[config.mk]
export PLATFORM = ihp-sg13g2
export DESIGN_NAME = avaliador_jogada
export DESIGN_NICKNAME = d
export VERILOG_FILES = /design/src/rtl/avaliador_jogada.sv
export SDC_FILE = /design/constraint.sdc
export NUM_CORES = 1
export LEC_CHECK = 0
export BUFFER_PORTS_ARGS = -buffer_cell sg13g2_buf_2
export CAP_MARGIN = 20
export CORE_UTILIZATION = 55
export CTS_CLUSTER_DIAMETER = 200
export CTS_CLUSTER_SIZE = 6
export DETAILED_ROUTE_END_ITERATION = 6
export PLACE_DENSITY = 0.82
export SLEW_MARGIN = 30
export SYNTH_ARGS = -nofsm -noshare
export SYNTH_HDL_FRONTEND = slang
export SYNTH_SLANG_ARGS = --single-unit
export TNS_END_PERCENT = 1
[constraint.sdc]
create_clock -name clock -period 1.2 [get_ports clock]
set_input_delay 0.24 -clock clock [delete_from_list [all_inputs] [get_ports clock]]
set_output_delay 0.24 -clock clock [all_outputs]
set_load 0.005 [all_outputs]
[src/rtl/avaliador_jogada.sv]
// Move judge: opens a response window per note, compares the first new press
// against the target lane and emits a single-cycle acertou or errou pulse.
module avaliador_jogada #(
   parameter int N_BOTOES    = 8,
   parameter int JANELA_BASE = 64,
   parameter int PASSO       = 8,
   parameter int JANELA_MIN  = 4,
   parameter int LARGURA_T   = 7
) (
   input  logic                 clock,
   input  logic                 reset,
   input  logic                 iniciar,
   input  logic                 nota_valida,
   input  logic [2:0]           nota_alvo,
   input  logic [N_BOTOES-1:0]  botoes,
   input  logic [2:0]           linhas_bloq,
   output logic                 acertou,
   output logic                 errou,
   output logic                 enable_pontos,
   output logic                 janela_aberta,
   output logic [LARGURA_T-1:0] tempo_restante,
   output logic [1:0]           estado_o
);

   typedef enum logic [1:0] {
      INATIVO     = 2'd0,
      ESPERA_NOTA = 2'd1,
      JANELA      = 2'd2,
      RESULTADO   = 2'd3
   } estado_t;

   localparam logic [LARGURA_T-1:0] UM = LARGURA_T'(1);

   estado_t              estado_q;
   logic [2:0]           alvo_q;
   logic [N_BOTOES-1:0]  botoes_q;
   logic [LARGURA_T-1:0] tempo_q;
   logic                 acertou_q;
   logic                 errou_q;

   logic [N_BOTOES-1:0]  press;
   logic [N_BOTOES-1:0]  alvo_onehot;
   logic [LARGURA_T-1:0] janela_len;
   int                   janela_calc;

   // A target lane outside the button range decodes to all zeros, so any press is wrong.
   always_comb begin
      press       = botoes & ~botoes_q;
      alvo_onehot = '0;
      for (int i = 0; i < N_BOTOES; i++) begin
         alvo_onehot[i] = (int'(alvo_q) == i);
      end
   end

   // Signed arithmetic so a large blocking count clamps instead of wrapping.
   always_comb begin
      janela_calc = JANELA_BASE - int'(linhas_bloq) * PASSO;
      if (janela_calc < JANELA_MIN) begin
         janela_calc = JANELA_MIN;
      end
      janela_len = janela_calc[LARGURA_T-1:0];
   end

   always_ff @(posedge clock) begin
      botoes_q <= botoes;
      if (reset) begin
         estado_q  <= INATIVO;
         alvo_q    <= '0;
         tempo_q   <= '0;
         acertou_q <= 1'b0;
         errou_q   <= 1'b0;
         botoes_q  <= '0;
      end else if (!iniciar) begin
         estado_q  <= INATIVO;
         tempo_q   <= '0;
         acertou_q <= 1'b0;
         errou_q   <= 1'b0;
      end else begin
         acertou_q <= 1'b0;
         errou_q   <= 1'b0;
         case (estado_q)
            INATIVO: begin
               estado_q <= ESPERA_NOTA;
            end
            ESPERA_NOTA: begin
               if (nota_valida) begin
                  estado_q <= JANELA;
                  alvo_q   <= nota_alvo;
                  tempo_q  <= janela_len;
               end
            end
            JANELA: begin
               // A press on the last window cycle beats the timeout.
               if (press != '0 && press == alvo_onehot) begin
                  acertou_q <= 1'b1;
                  tempo_q   <= '0;
                  estado_q  <= RESULTADO;
               end else if (press != '0 || tempo_q == UM) begin
                  errou_q  <= 1'b1;
                  tempo_q  <= '0;
                  estado_q <= RESULTADO;
               end else begin
                  tempo_q <= tempo_q - UM;
               end
            end
            RESULTADO: begin
               tempo_q  <= '0;
               estado_q <= ESPERA_NOTA;
            end
            default: begin
               estado_q <= INATIVO;
            end
         endcase
      end
   end

   assign acertou        = acertou_q;
   assign errou          = errou_q;
   assign enable_pontos  = (estado_q != INATIVO);
   assign janela_aberta  = (estado_q == JANELA);
   assign tempo_restante = tempo_q;
   assign estado_o       = estado_q;

endmodule
[ihp-sg13g2_excerpts/config.mk]
# Excerpt of ihp-sg13g2/config.mk
# The design's config.mk overrides what is set with ?=.
export DONT_USE_CELLS += \
sg13g2_lgcp_1 \
sg13g2_sighold \
sg13g2_slgcp_1 \
sg13g2_dfrbp_2
export CORE_MARGIN ?= 17.5
export PLACE_DENSITY ?= 0.65
export MIN_ROUTING_LAYER    ?= Metal2
export MAX_ROUTING_LAYER    ?= Metal5
[ihp-sg13g2_excerpts/tech.lef]
# Excerpt of ihp-sg13g2/lef/sg13g2_tech.lef
LAYER Metal2
  TYPE ROUTING ;
  DIRECTION VERTICAL ;
  PITCH 0.48 ;
  WIDTH 0.20 ;
END Metal2
LAYER Metal3
  TYPE ROUTING ;
  DIRECTION HORIZONTAL ;
  PITCH 0.42 ;
  WIDTH 0.20 ;
END Metal3
LAYER Metal4
  TYPE ROUTING ;
  DIRECTION VERTICAL ;
  PITCH 0.48 ;
  WIDTH 0.20 ;
END Metal4
LAYER Metal5
  TYPE ROUTING ;
  DIRECTION HORIZONTAL ;
  PITCH 0.42 ;
  WIDTH 0.20 ;
END Metal5
# Excerpt of ihp-sg13g2/lef/sg13g2_stdcell.lef
SITE CoreSite
  CLASS CORE ;
  SIZE 0.48 BY 3.78 ;
END CoreSite
[ihp-sg13g2_excerpts/setRC.tcl]
# Excerpt of ihp-sg13g2/setRC.tcl
# Resistance in kohm and capacitance in pF, per um of wire. Final timing uses extracted values instead.
set_layer_rc -layer Metal2 -resistance 2.53519E-03 -capacitance 1.69121E-04
set_layer_rc -layer Metal3 -resistance 1.54329E-03 -capacitance 1.82832E-04
set_layer_rc -layer Metal4 -resistance 6.31424E-04 -capacitance 1.66454E-04
set_layer_rc -layer Metal5 -resistance 6.84051E-04 -capacitance 8.57431E-05
set_wire_rc -signal -resistance 2.07259E-03 -capacitance 1.73072E-04
set_wire_rc -clock -resistance 2.48603E-03 -capacitance 1.44812E-04
[ihp-sg13g2_excerpts/cells.lib]
/* Excerpt of the cell library that the flow read, with its values unchanged. It holds, for a
   selection of cell families, the type with the most instances after synthesis. It also covers part
   of the worst setup path after layout. Some of that path's arcs have their delay table, with only
   the index points near the path's slews and loads. Where several tables fit an arc's edges, the
   slowest sets its delay; tables that set no delay on this path are left out. The other tables are
   samples, cut to their first index points. Other cells, attributes and tables are omitted. */
/* ihp-sg13g2/lib/sg13g2_stdcell_typ_1p20V_25C.lib */
library (sg13g2_stdcell_typ_1p20V_25C) {
  delay_model : table_lookup;
  capacitive_load_unit (1,pf);
  leakage_power_unit : "1pW";
  time_unit : "1ns";
  voltage_unit : "1V";
  nom_temperature : 25;
  nom_voltage : 1.2;
  operating_conditions (sg13g2_stdcell_typ_1p20V_25C) {
    process : 1;
    temperature : 25;
    voltage : 1.2;
  }
  lu_table_template (TIMING_DELAY_7x7ds1) {
    variable_1 : input_net_transition;
    variable_2 : total_output_net_capacitance;
  }
  power_lut_template (passive_POWER_7x1ds1) {
    variable_1 : input_transition_time;
  }
  cell (sg13g2_a21o_1) {
    area : 12.7008;
    pin (X) {
      direction : "output";
      function : "((A1*A2)+B1)";
      max_capacitance : 0.3;
      timing () {
        related_pin : "A2";
        timing_sense : positive_unate;
        timing_type : combinational;
        when : "!B1";
        cell_rise (TIMING_DELAY_7x7ds1) {
          index_1 ("0.0186, 0.0966, 0.174, 0.3294");
          index_2 ("0.001, 0.0234");
          values ( \
            "0.0846909, 0.155278", \
            "0.117911, 0.188922", \
            "0.142171, 0.214277", \
            "0.17877, 0.252846" \
          );
        }
      }
    }
    pin (A1) {
      direction : "input";
      capacitance : 0.00271758;
    }
    pin (A2) {
      direction : "input";
      capacitance : 0.00280734;
    }
    pin (B1) {
      direction : "input";
      capacitance : 0.00263163;
    }
  }
  cell (sg13g2_a21oi_1) {
    area : 9.072;
    cell_leakage_power : 114.477;
    pin (Y) {
      direction : "output";
      function : "!((A1*A2)+B1)";
      max_capacitance : 0.3;
    }
    pin (A1) {
      direction : "input";
      capacitance : 0.00301392;
    }
    pin (A2) {
      direction : "input";
      capacitance : 0.00304949;
    }
    pin (B1) {
      direction : "input";
      capacitance : 0.00287829;
    }
  }
  cell (sg13g2_dfrbpq_1) {
    area : 48.9888;
    cell_leakage_power : 510.516;
    pin (Q) {
      direction : "output";
      function : "IQ";
      max_capacitance : 0.3;
      timing () {
        related_pin : "CLK";
        timing_sense : non_unate;
        timing_type : rising_edge;
        cell_rise (TIMING_DELAY_7x7ds1) {
          index_1 ("0.0186, 0.0966, 0.174");
          index_2 ("0.039, 0.0648, 0.108");
          values ( \
            "0.264872, 0.336742, 0.456284", \
            "0.303134, 0.374646, 0.494267", \
            "0.328671, 0.400172, 0.519756" \
          );
        }
      }
    }
    pin (CLK) {
      direction : "input";
      capacitance : 0.00276968;
      internal_power () {
        rise_power (passive_POWER_7x1ds1) {
          index_1 ("0.0186, 0.0966, 0.174");
          values ( \
            "0.0110468, 0.0106605, 0.0106869" \
          );
        }
      }
    }
    pin (D) {
      direction : "input";
      capacitance : 0.00141962;
    }
    pin (RESET_B) {
      direction : "input";
      capacitance : 0.00508666;
    }
    ff (IQ,IQN) {
      clear : "RESET_B'";
      clocked_on : "CLK";
      next_state : "D";
    }
  }
  cell (sg13g2_nand4_1) {
    area : 10.8864;
    pin (Y) {
      direction : "output";
      function : "!(A*B*C*D)";
      max_capacitance : 0.3;
      timing () {
        related_pin : "D";
        timing_sense : negative_unate;
        timing_type : combinational;
        cell_fall (TIMING_DELAY_7x7ds1) {
          index_1 ("0.0186, 0.0966");
          index_2 ("0.001, 0.0234");
          values ( \
            "0.0829563, 0.26089", \
            "0.108794, 0.289985" \
          );
        }
      }
    }
    pin (A) {
      direction : "input";
      capacitance : 0.00287103;
    }
    pin (B) {
      direction : "input";
      capacitance : 0.00301034;
    }
    pin (C) {
      direction : "input";
      capacitance : 0.00302907;
    }
    pin (D) {
      direction : "input";
      capacitance : 0.00299934;
    }
  }
  cell (sg13g2_nor2_1) {
    area : 7.2576;
    cell_leakage_power : 82.9235;
    pin (Y) {
      direction : "output";
      function : "!(A+B)";
      max_capacitance : 0.3;
    }
    pin (A) {
      direction : "input";
      capacitance : 0.00304068;
    }
    pin (B) {
      direction : "input";
      capacitance : 0.00291906;
    }
  }
  cell (sg13g2_nor2_2) {
    area : 10.8864;
    pin (Y) {
      direction : "output";
      function : "!(A+B)";
      max_capacitance : 0.3;
      timing () {
        related_pin : "A";
        timing_sense : negative_unate;
        timing_type : combinational;
        cell_rise (TIMING_DELAY_7x7ds1) {
          index_1 ("0.0186, 0.0966");
          index_2 ("0.001, 0.0234");
          values ( \
            "0.0393946, 0.106203", \
            "0.0627281, 0.136898" \
          );
        }
      }
    }
    pin (A) {
      direction : "input";
      capacitance : 0.00580332;
    }
    pin (B) {
      direction : "input";
      capacitance : 0.00560432;
    }
  }
}
# Word level (Yosys, flattened, before mapping)

Index checks and enable logic that the tools add are counted.

Reductions and logical operators: 14
Add/sub/neg operators: 2
Equal/unequal tests: 14
Bitwise logic cells: 4
Multiplexer cells: 11
Order comparisons: 1

Operator list:

| cell                                                   | number |
|---|---|
| two-way mux 7 bit                                      | 4 |
| one-hot mux 7 bit (3 select lines)                     | 1 |
| == test 3 bit (second input constant)                  | 4 |
| AND 8 bit                                              | 1 |
| == test 8 bit                                          | 1 |
| < comparator 8 x 4 -> 1 bit (second input constant)    | 1 |
| NOT 8 bit                                              | 1 |
| nonzero test 8 bit                                     | 1 |
| subtractor 7 x 6 -> 8 bit (first input constant)       | 1 |
| == test 7 x 1 -> 1 bit (second input constant)         | 1 |
| subtractor 7 x 1 -> 7 bit (second input constant)      | 1 |
| == test 3 x 2 -> 1 bit (second input constant)         | 2 |
| two-way mux 2 bit                                      | 3 |
| one-hot mux 2 bit (3 select lines)                     | 1 |
| == test 2 bit (second input constant)                  | 2 |
| AND reduction 2 bit                                    | 2 |
| OR reduction 2 bit                                     | 2 |
| OR reduction 4 bit                                     | 1 |
| == test 3 x 1 -> 1 bit (second input constant)         | 1 |
| zero test 3 bit                                        | 1 |
| inequality test 3 x 1 -> 1 bit (second input constant) | 1 |
| AND reduction 3 bit                                    | 1 |
| nonzero test 3 bit                                     | 1 |
| OR reduction 3 bit                                     | 1 |
| other kinds (8)                                        | 10 |

Register bits: 22
Bits of input ports: 18

# Logic depth before layout (Yosys ltp)

Depth in word-level cells: 7
Depth in mapped cells: 6
Mapped depth without buffers: 5

# Least setup slack after synthesis

OpenSTA, ideal clock, no wires.

Path type: input port to flip-flop
Start point: input port botoes[5]
End point: register tempo_q[6] (netlist: tempo_restante[6])
Slack: 0.171 ns
Path buffers: 0
Setup time: 0.117 ns
Arrival: 0.912 ns
Data required time: 1.083 ns
Stages: 5
Path through: nor2b_2 -> nor4_2 -> nand4_1 -> o21ai_1 -> a21o_1

Cells in the longest elaborated chain, start to end: 6
Elaborated cells on any way between the ends: 8
Classes of those cells: eq/ne (1); mux (3); bitwise (1); reduce/logical (3)

Ends and longest elaborated chain:

| item                                 | RTL line | RTL |
|---|---|---|
| from (decl)                          | 15       | `input logic [N_BOTOES-1:0] botoes,` |
| AND 8 bit *                          | 48       | `press = botoes & ~botoes_q;` |
| nonzero test 8 bit                   | 94, 98   |  |
| logical OR 1 bit                     | 98       | `end else if (press != '0 \|\| tempo_q == UM) begin` |
| two-way mux 7 bit                    | 98       |  |
| two-way mux 7 bit *                  | 94       | `if (press != '0 && press == alvo_onehot) begin` |
| one-hot mux 7 bit (3 select lines) * | 81       | `case (estado_q)` |
| to (signal assigned)                 | 89       | `tempo_q <= janela_len;` |
| to (signal assigned)                 | 103      | `tempo_q <= tempo_q - UM;` |
| to (decl)                            | 37       | `logic [LARGURA_T-1:0] tempo_q;` |

Every way passes the cells marked *; elsewhere a longest branch is shown, timed or not.
A chain may end at the register's enable or synchronous reset.

# Worst setup path after layout

Start point: register estado_q[1] (netlist: estado_o[1])
End point: register tempo_q[3] (netlist: tempo_restante[3])

Cells in the longest elaborated chain, start to end: 3
Elaborated cells on any way between the ends: 7
Classes of those cells: eq/ne (4); mux (1); reduce/logical (2)

Ends and longest elaborated chain:

| item                                                                                | RTL line | RTL |
|---|---|---|
| from (decl)                                                                         | 34       | `estado_t estado_q;` |
| from (signal assigned)                                                              | 67       | `estado_q <= INATIVO;` |
| from (signal assigned)                                                              | 74       | `estado_q <= INATIVO;` |
| from (signal assigned)                                                              | 83       | `estado_q <= ESPERA_NOTA;` |
| == test 2 x 1 -> 1 bit / == test 2 bit (equally long branches)                      | 81       |  |
| inequality test 2 bit (no source line) / nonzero test 3 bit (equally long branches) | n/a      |  |
| AND reduction 2 bit (no source line)                                                | n/a      |  |

Several ways; a longest one is shown, not always the timed one.

# The excerpt's cells in the synthesized netlist

Cells by type:

| library cell     | number | area (µm²) |
|---|---|---|
| dfrbpq_1         | 22     | 1077.8 |
| nor2_1           | 13     | 94.3 |
| a21oi_1          | 11     | 99.8 |
| a21o_1           | 2      | 25.4 |
| nand4_1          | 2      | 21.8 |
| nor2_2           | 1      | 10.9 |
| other types (25) | 100    | 1036.0 |
| all cells        | 151    | 2365.9 |

# Cell delays on the worst setup path of the routed design

Loads are pin plus wire capacitance. Wire resistance can move a delay away from a plain table lookup.

Path type: flip-flop to flip-flop
Clock arrival at the launching flip-flop: 0.1976 ns

Arcs:

| library cell | arc      | edge in and out | wire delay to the input (ns) | input transition (ns) | fanout | load (pF) | arc delay (ns) |
|---|---|---|---|---|---|---|---|
| dfrbpq_1     | CLK -> Q | rise -> rise    | 0.0000                       | 0.0658                | 8      | 0.0420    | 0.2961 |
| nand2b_2     | B -> Y   | rise -> fall    | 0.0003                       | 0.1750                | 2      | 0.0111    | 0.0926 |
| nor2_2       | A -> Y   | fall -> rise    | 0.0001                       | 0.0682                | 2      | 0.0097    | 0.0819 |
| nand4_1      | D -> Y   | rise -> fall    | 0.0001                       | 0.0679                | 4      | 0.0212    | 0.2612 |
| o21ai_1      | A2 -> Y  | fall -> rise    | 0.0004                       | 0.2654                | 1      | 0.0046    | 0.1582 |
| a21o_1       | A2 -> X  | rise -> rise    | 0.0000                       | 0.1170                | 1      | 0.0023    | 0.1285 |

Arrival: 1.2173 ns
Data required time: 1.2941 ns
Slack: 0.0768 ns

==> impl_metrics.yaml <==
clock_network:
  clock_sinks: 22
  cts_max_path_buffers: 2
  clock_latency_ps: 200
  cts_setup_buffers: 0
  clk_pin_slew_ps: 70
  cts_tree: "done"
  root_buffer: "buf_2"
  cts.hold.buffers_added: 0
  cts_buffers: 5
  htree_levels: 2
finish:
  final_cell_mix: "35 x buf_2, 22 x dfrbpq_1, 22 x tiehi, 13 x nor2_1, 12 x nor2b_1"
  nFillCells: 199
  mostFrequentLayoutCell: "buf_2"
  drive_gt1_share_pct: 23.1
  diodes: 0
  fin_util_pct: 72.7
  instances_no_fill: 212
  finalNetCount: 230
  stdcell_area_sq_mm: 0.00287
  area_delta_synth_final_pct: 21.4
power:
  power.density_mw_per_mm2: 487
  irDropWorstVdd_mv: 4.25
  p_leak_nw: 78.5
placement:
  dpl_cell_area_sq_mm: 0.00281
  place_ws_ps: -50.4
  dpl.hpwl_microns: 3610
  dp.cells: 205
  gp_congestion: 0.515
  port_buffers: 30
floorplan:
  initial_core_util_pct: 59.9
  die_width_microns: 101
  n_tap_cell: 0
  row_count: 16
  die-area_sq_mm: 0.0101
  io_pins: 31
  core_sq_mm: 0.00395
  die_h_microns: 101
route:
  drt-total-wl_microns: 4460
  vias: 1218
  vias_per_cell: 5.75
  top_layer: "Metal4"
  routed-wl-metal4_microns: 160
  wl_metal2_microns: 2330
  drc: 0
  dr.pass1.iters: 4
  ant_nets: 0
  route.metal3.wl_microns: 1970
  drtIter0Drc: 101
  wire_per_inst_microns: 21.0
worst_setup_path:
  reg2reg_setup_slack_ps: 80
  cp.required_ps: 1290
  arrival_ps: 1220
  crit_family: "simple AND/OR/NAND/NOR gates"
  cp.buffers_inverters: 0
  setup.worst_path.class: "register to register"
  cp_slowest_cell: "dfrbpq_1"
  crit_chain: "nand2b_2 > nor2_2 > nand4_1 > o21ai_1 > a21o_1"
  end_kind: "register"
  path_max_fanout: 8
  slowest_delay_ps: 300
  r2r_cells: 5
  r2r-end: "tempo_restante[3]$_SDFFE_PP0P_"
  rr_startpoint: "estado_o[1]$_SDFFE_PP0P_"
  startpoint_type: "register"
logic_synthesis:
  syn-cell-area_sq_mm: 0.00237
  ys_top_cells_by_area: "dfrbpq_1 46%, nor2b_1 4.6%, a21oi_1 4.2%, o21ai_1 4.2%, nor2_1 4.0%"
  ys.flop_type: "dfrbpq_1"
  avgSynthCellArea_sq_um: 15.7
  ys.warnings.count: 1
  ys_seq_elements: 22
  ys_seq_area_share_pct: 45.6
  synth_comb_area_leader: "simple AND/OR/NAND/NOR gates"
  yosysUniqueCellTypes: 31
  synth_compound_area_share_pct: 12.4
  synth-simple-area-share_pct: 37.1
  synth_top_cell_area_share_pct: 45.6
  synthMuxAreaShare_pct: 1.53
  synthXorXnorAreaFrac_pct: 1.23
  synth_area_leader_cell: "dfrbpq_1"
  syn_inst: 151
timing:
  min_period_ps: 1120
  hold_violations: 0
  worst_pin_slew_ps: 265
  slew_headroom_pct: 89.4
  fin_ws_ps: 76.8
  drv_fanout: 0
  timing.hold.ws_ps: 179
  finalCritPeriodShare_pct: 93.6
  setup_violations: 0
  rsz0062_at_grt: "true"
  skew_ps: 6.99
  final_max_slew_viol_count: 0
  fmax_ghz: 0.890
global_routing:
  grt_pass1_vias: 1207
  grt_max_degree: 9
  grt_overflow: 0
  grt_util_all_layers_pct: 6.64
  grt_pass1_wl_microns: 7220
  antenna_found_initial: 0
outcome:
  status: "finished clean"
hold_path:
  min_path_type: "primary input to register"
  holdPathStages: 2
  min_to: "alvo_q[2]$_SDFFE_PP0P_"
  hp-start: "reset"
job:
  cap_violations: 0
-- report_power, final --
part | switching (mW) | total [mW] | internal, mW
clock | 0.163 | 0.251 | 0.0886
sequential | 0.0102 | 1.01 | 1.00
combinational | 0.0703 | 0.135 | 0.0645
-- worst max-delay path by stage --
stage	start	to	slack, ps	cells after the start
finish	estado_o[1]$_SDFFE_PP0P_	tempo_restante[3]$_SDFFE_PP0P_	80	5
global route	botoes_q[5]$_SDFF_PP0_	tempo_restante[3]$_SDFFE_PP0P_	-20	5
CTS	estado_o[1]$_SDFFE_PP0P_	tempo_restante[3]$_SDFFE_PP0P_	90	5
detailed placement	botoes[5]	tempo_restante[3]$_SDFFE_PP0P_	-50	6
global placement	botoes[5]	tempo_restante[3]$_SDFFE_PP0P_	30	6
floorplan	botoes[5]	tempo_restante[6]$_SDFFE_PP0P_	170	5
-- per-layer routing --
layer   global-route usage, %  vias up
Metal2                   16.3      542
Metal1                      -      647
Metal3                   10.8       29
Metal4                  0.148        0
Metal5                      0        -
-- metrics by stage --
step | setup TNS (ps) | total power, mW
CTS | 0 | 1.40
global placement | 0 | 1.16
finish | 0 | 1.40
detailed placement | -89.7 | 1.16
floorplan | 0 | 1.12
global route | -31.5 | 1.45
-- synthesized netlist by cell type (2+ instances only) --
| cell type | count |
|---|---|
| dfrbpq_1 | 22 |
| nor2_1 | 13 |
| nor2b_1 | 12 |
| a21oi_1 | 11 |
| nand2_1 | 11 |
| o21ai_1 | 11 |
| nand2b_1 | 9 |
| nor3_1 | 8 |
| nor2b_2 | 7 |
| and2_1 | 6 |
| nor4_1 | 6 |
| inv_1 | 4 |
| or4_1 | 4 |
| a221oi_1 | 3 |
| or2_1 | 3 |
| a21o_1 | 2 |
| mux2_1 | 2 |
| nand4_1 | 2 |
| nor4_2 | 2 |
| xnor2_1 | 2 |
-- sequential cells by signal (all words and copies together), names as in the netlist --
register,cells
botoes_q,8
tempo_restante,7
alvo_q,3
estado_o,2
acertou,1
errou,1
-- cell type report --
class                      instances  area [sq um]  area share [%]
clock buffer                       5          45.4            1.58
inverter                           4          21.8           0.758
sequential                        22          1080            37.5
tie                               22           160            5.56
timing repair buffer              35           308            10.7
clock inverter                     2          10.9           0.379
multi-input combinational        122          1250            43.5
-- logic make-up (layout without fill, tap and decap cells) --
family	Yosys count	count (layout)
DFF	22	22
muxes	2	2
buffers and inverters	6	46
xor gates and xnor gates	2	2
other	1	22
and+or+nand+nor	89	89
AOI/OAI and AO/OA	29	29
-- timing repair --
action                     in CTS  in global routing
setup endpoints to repair       0                  4
resized for setup               0                  1
hold endpoints to repair        0                  0
Power figures use the tool's default switching activity.
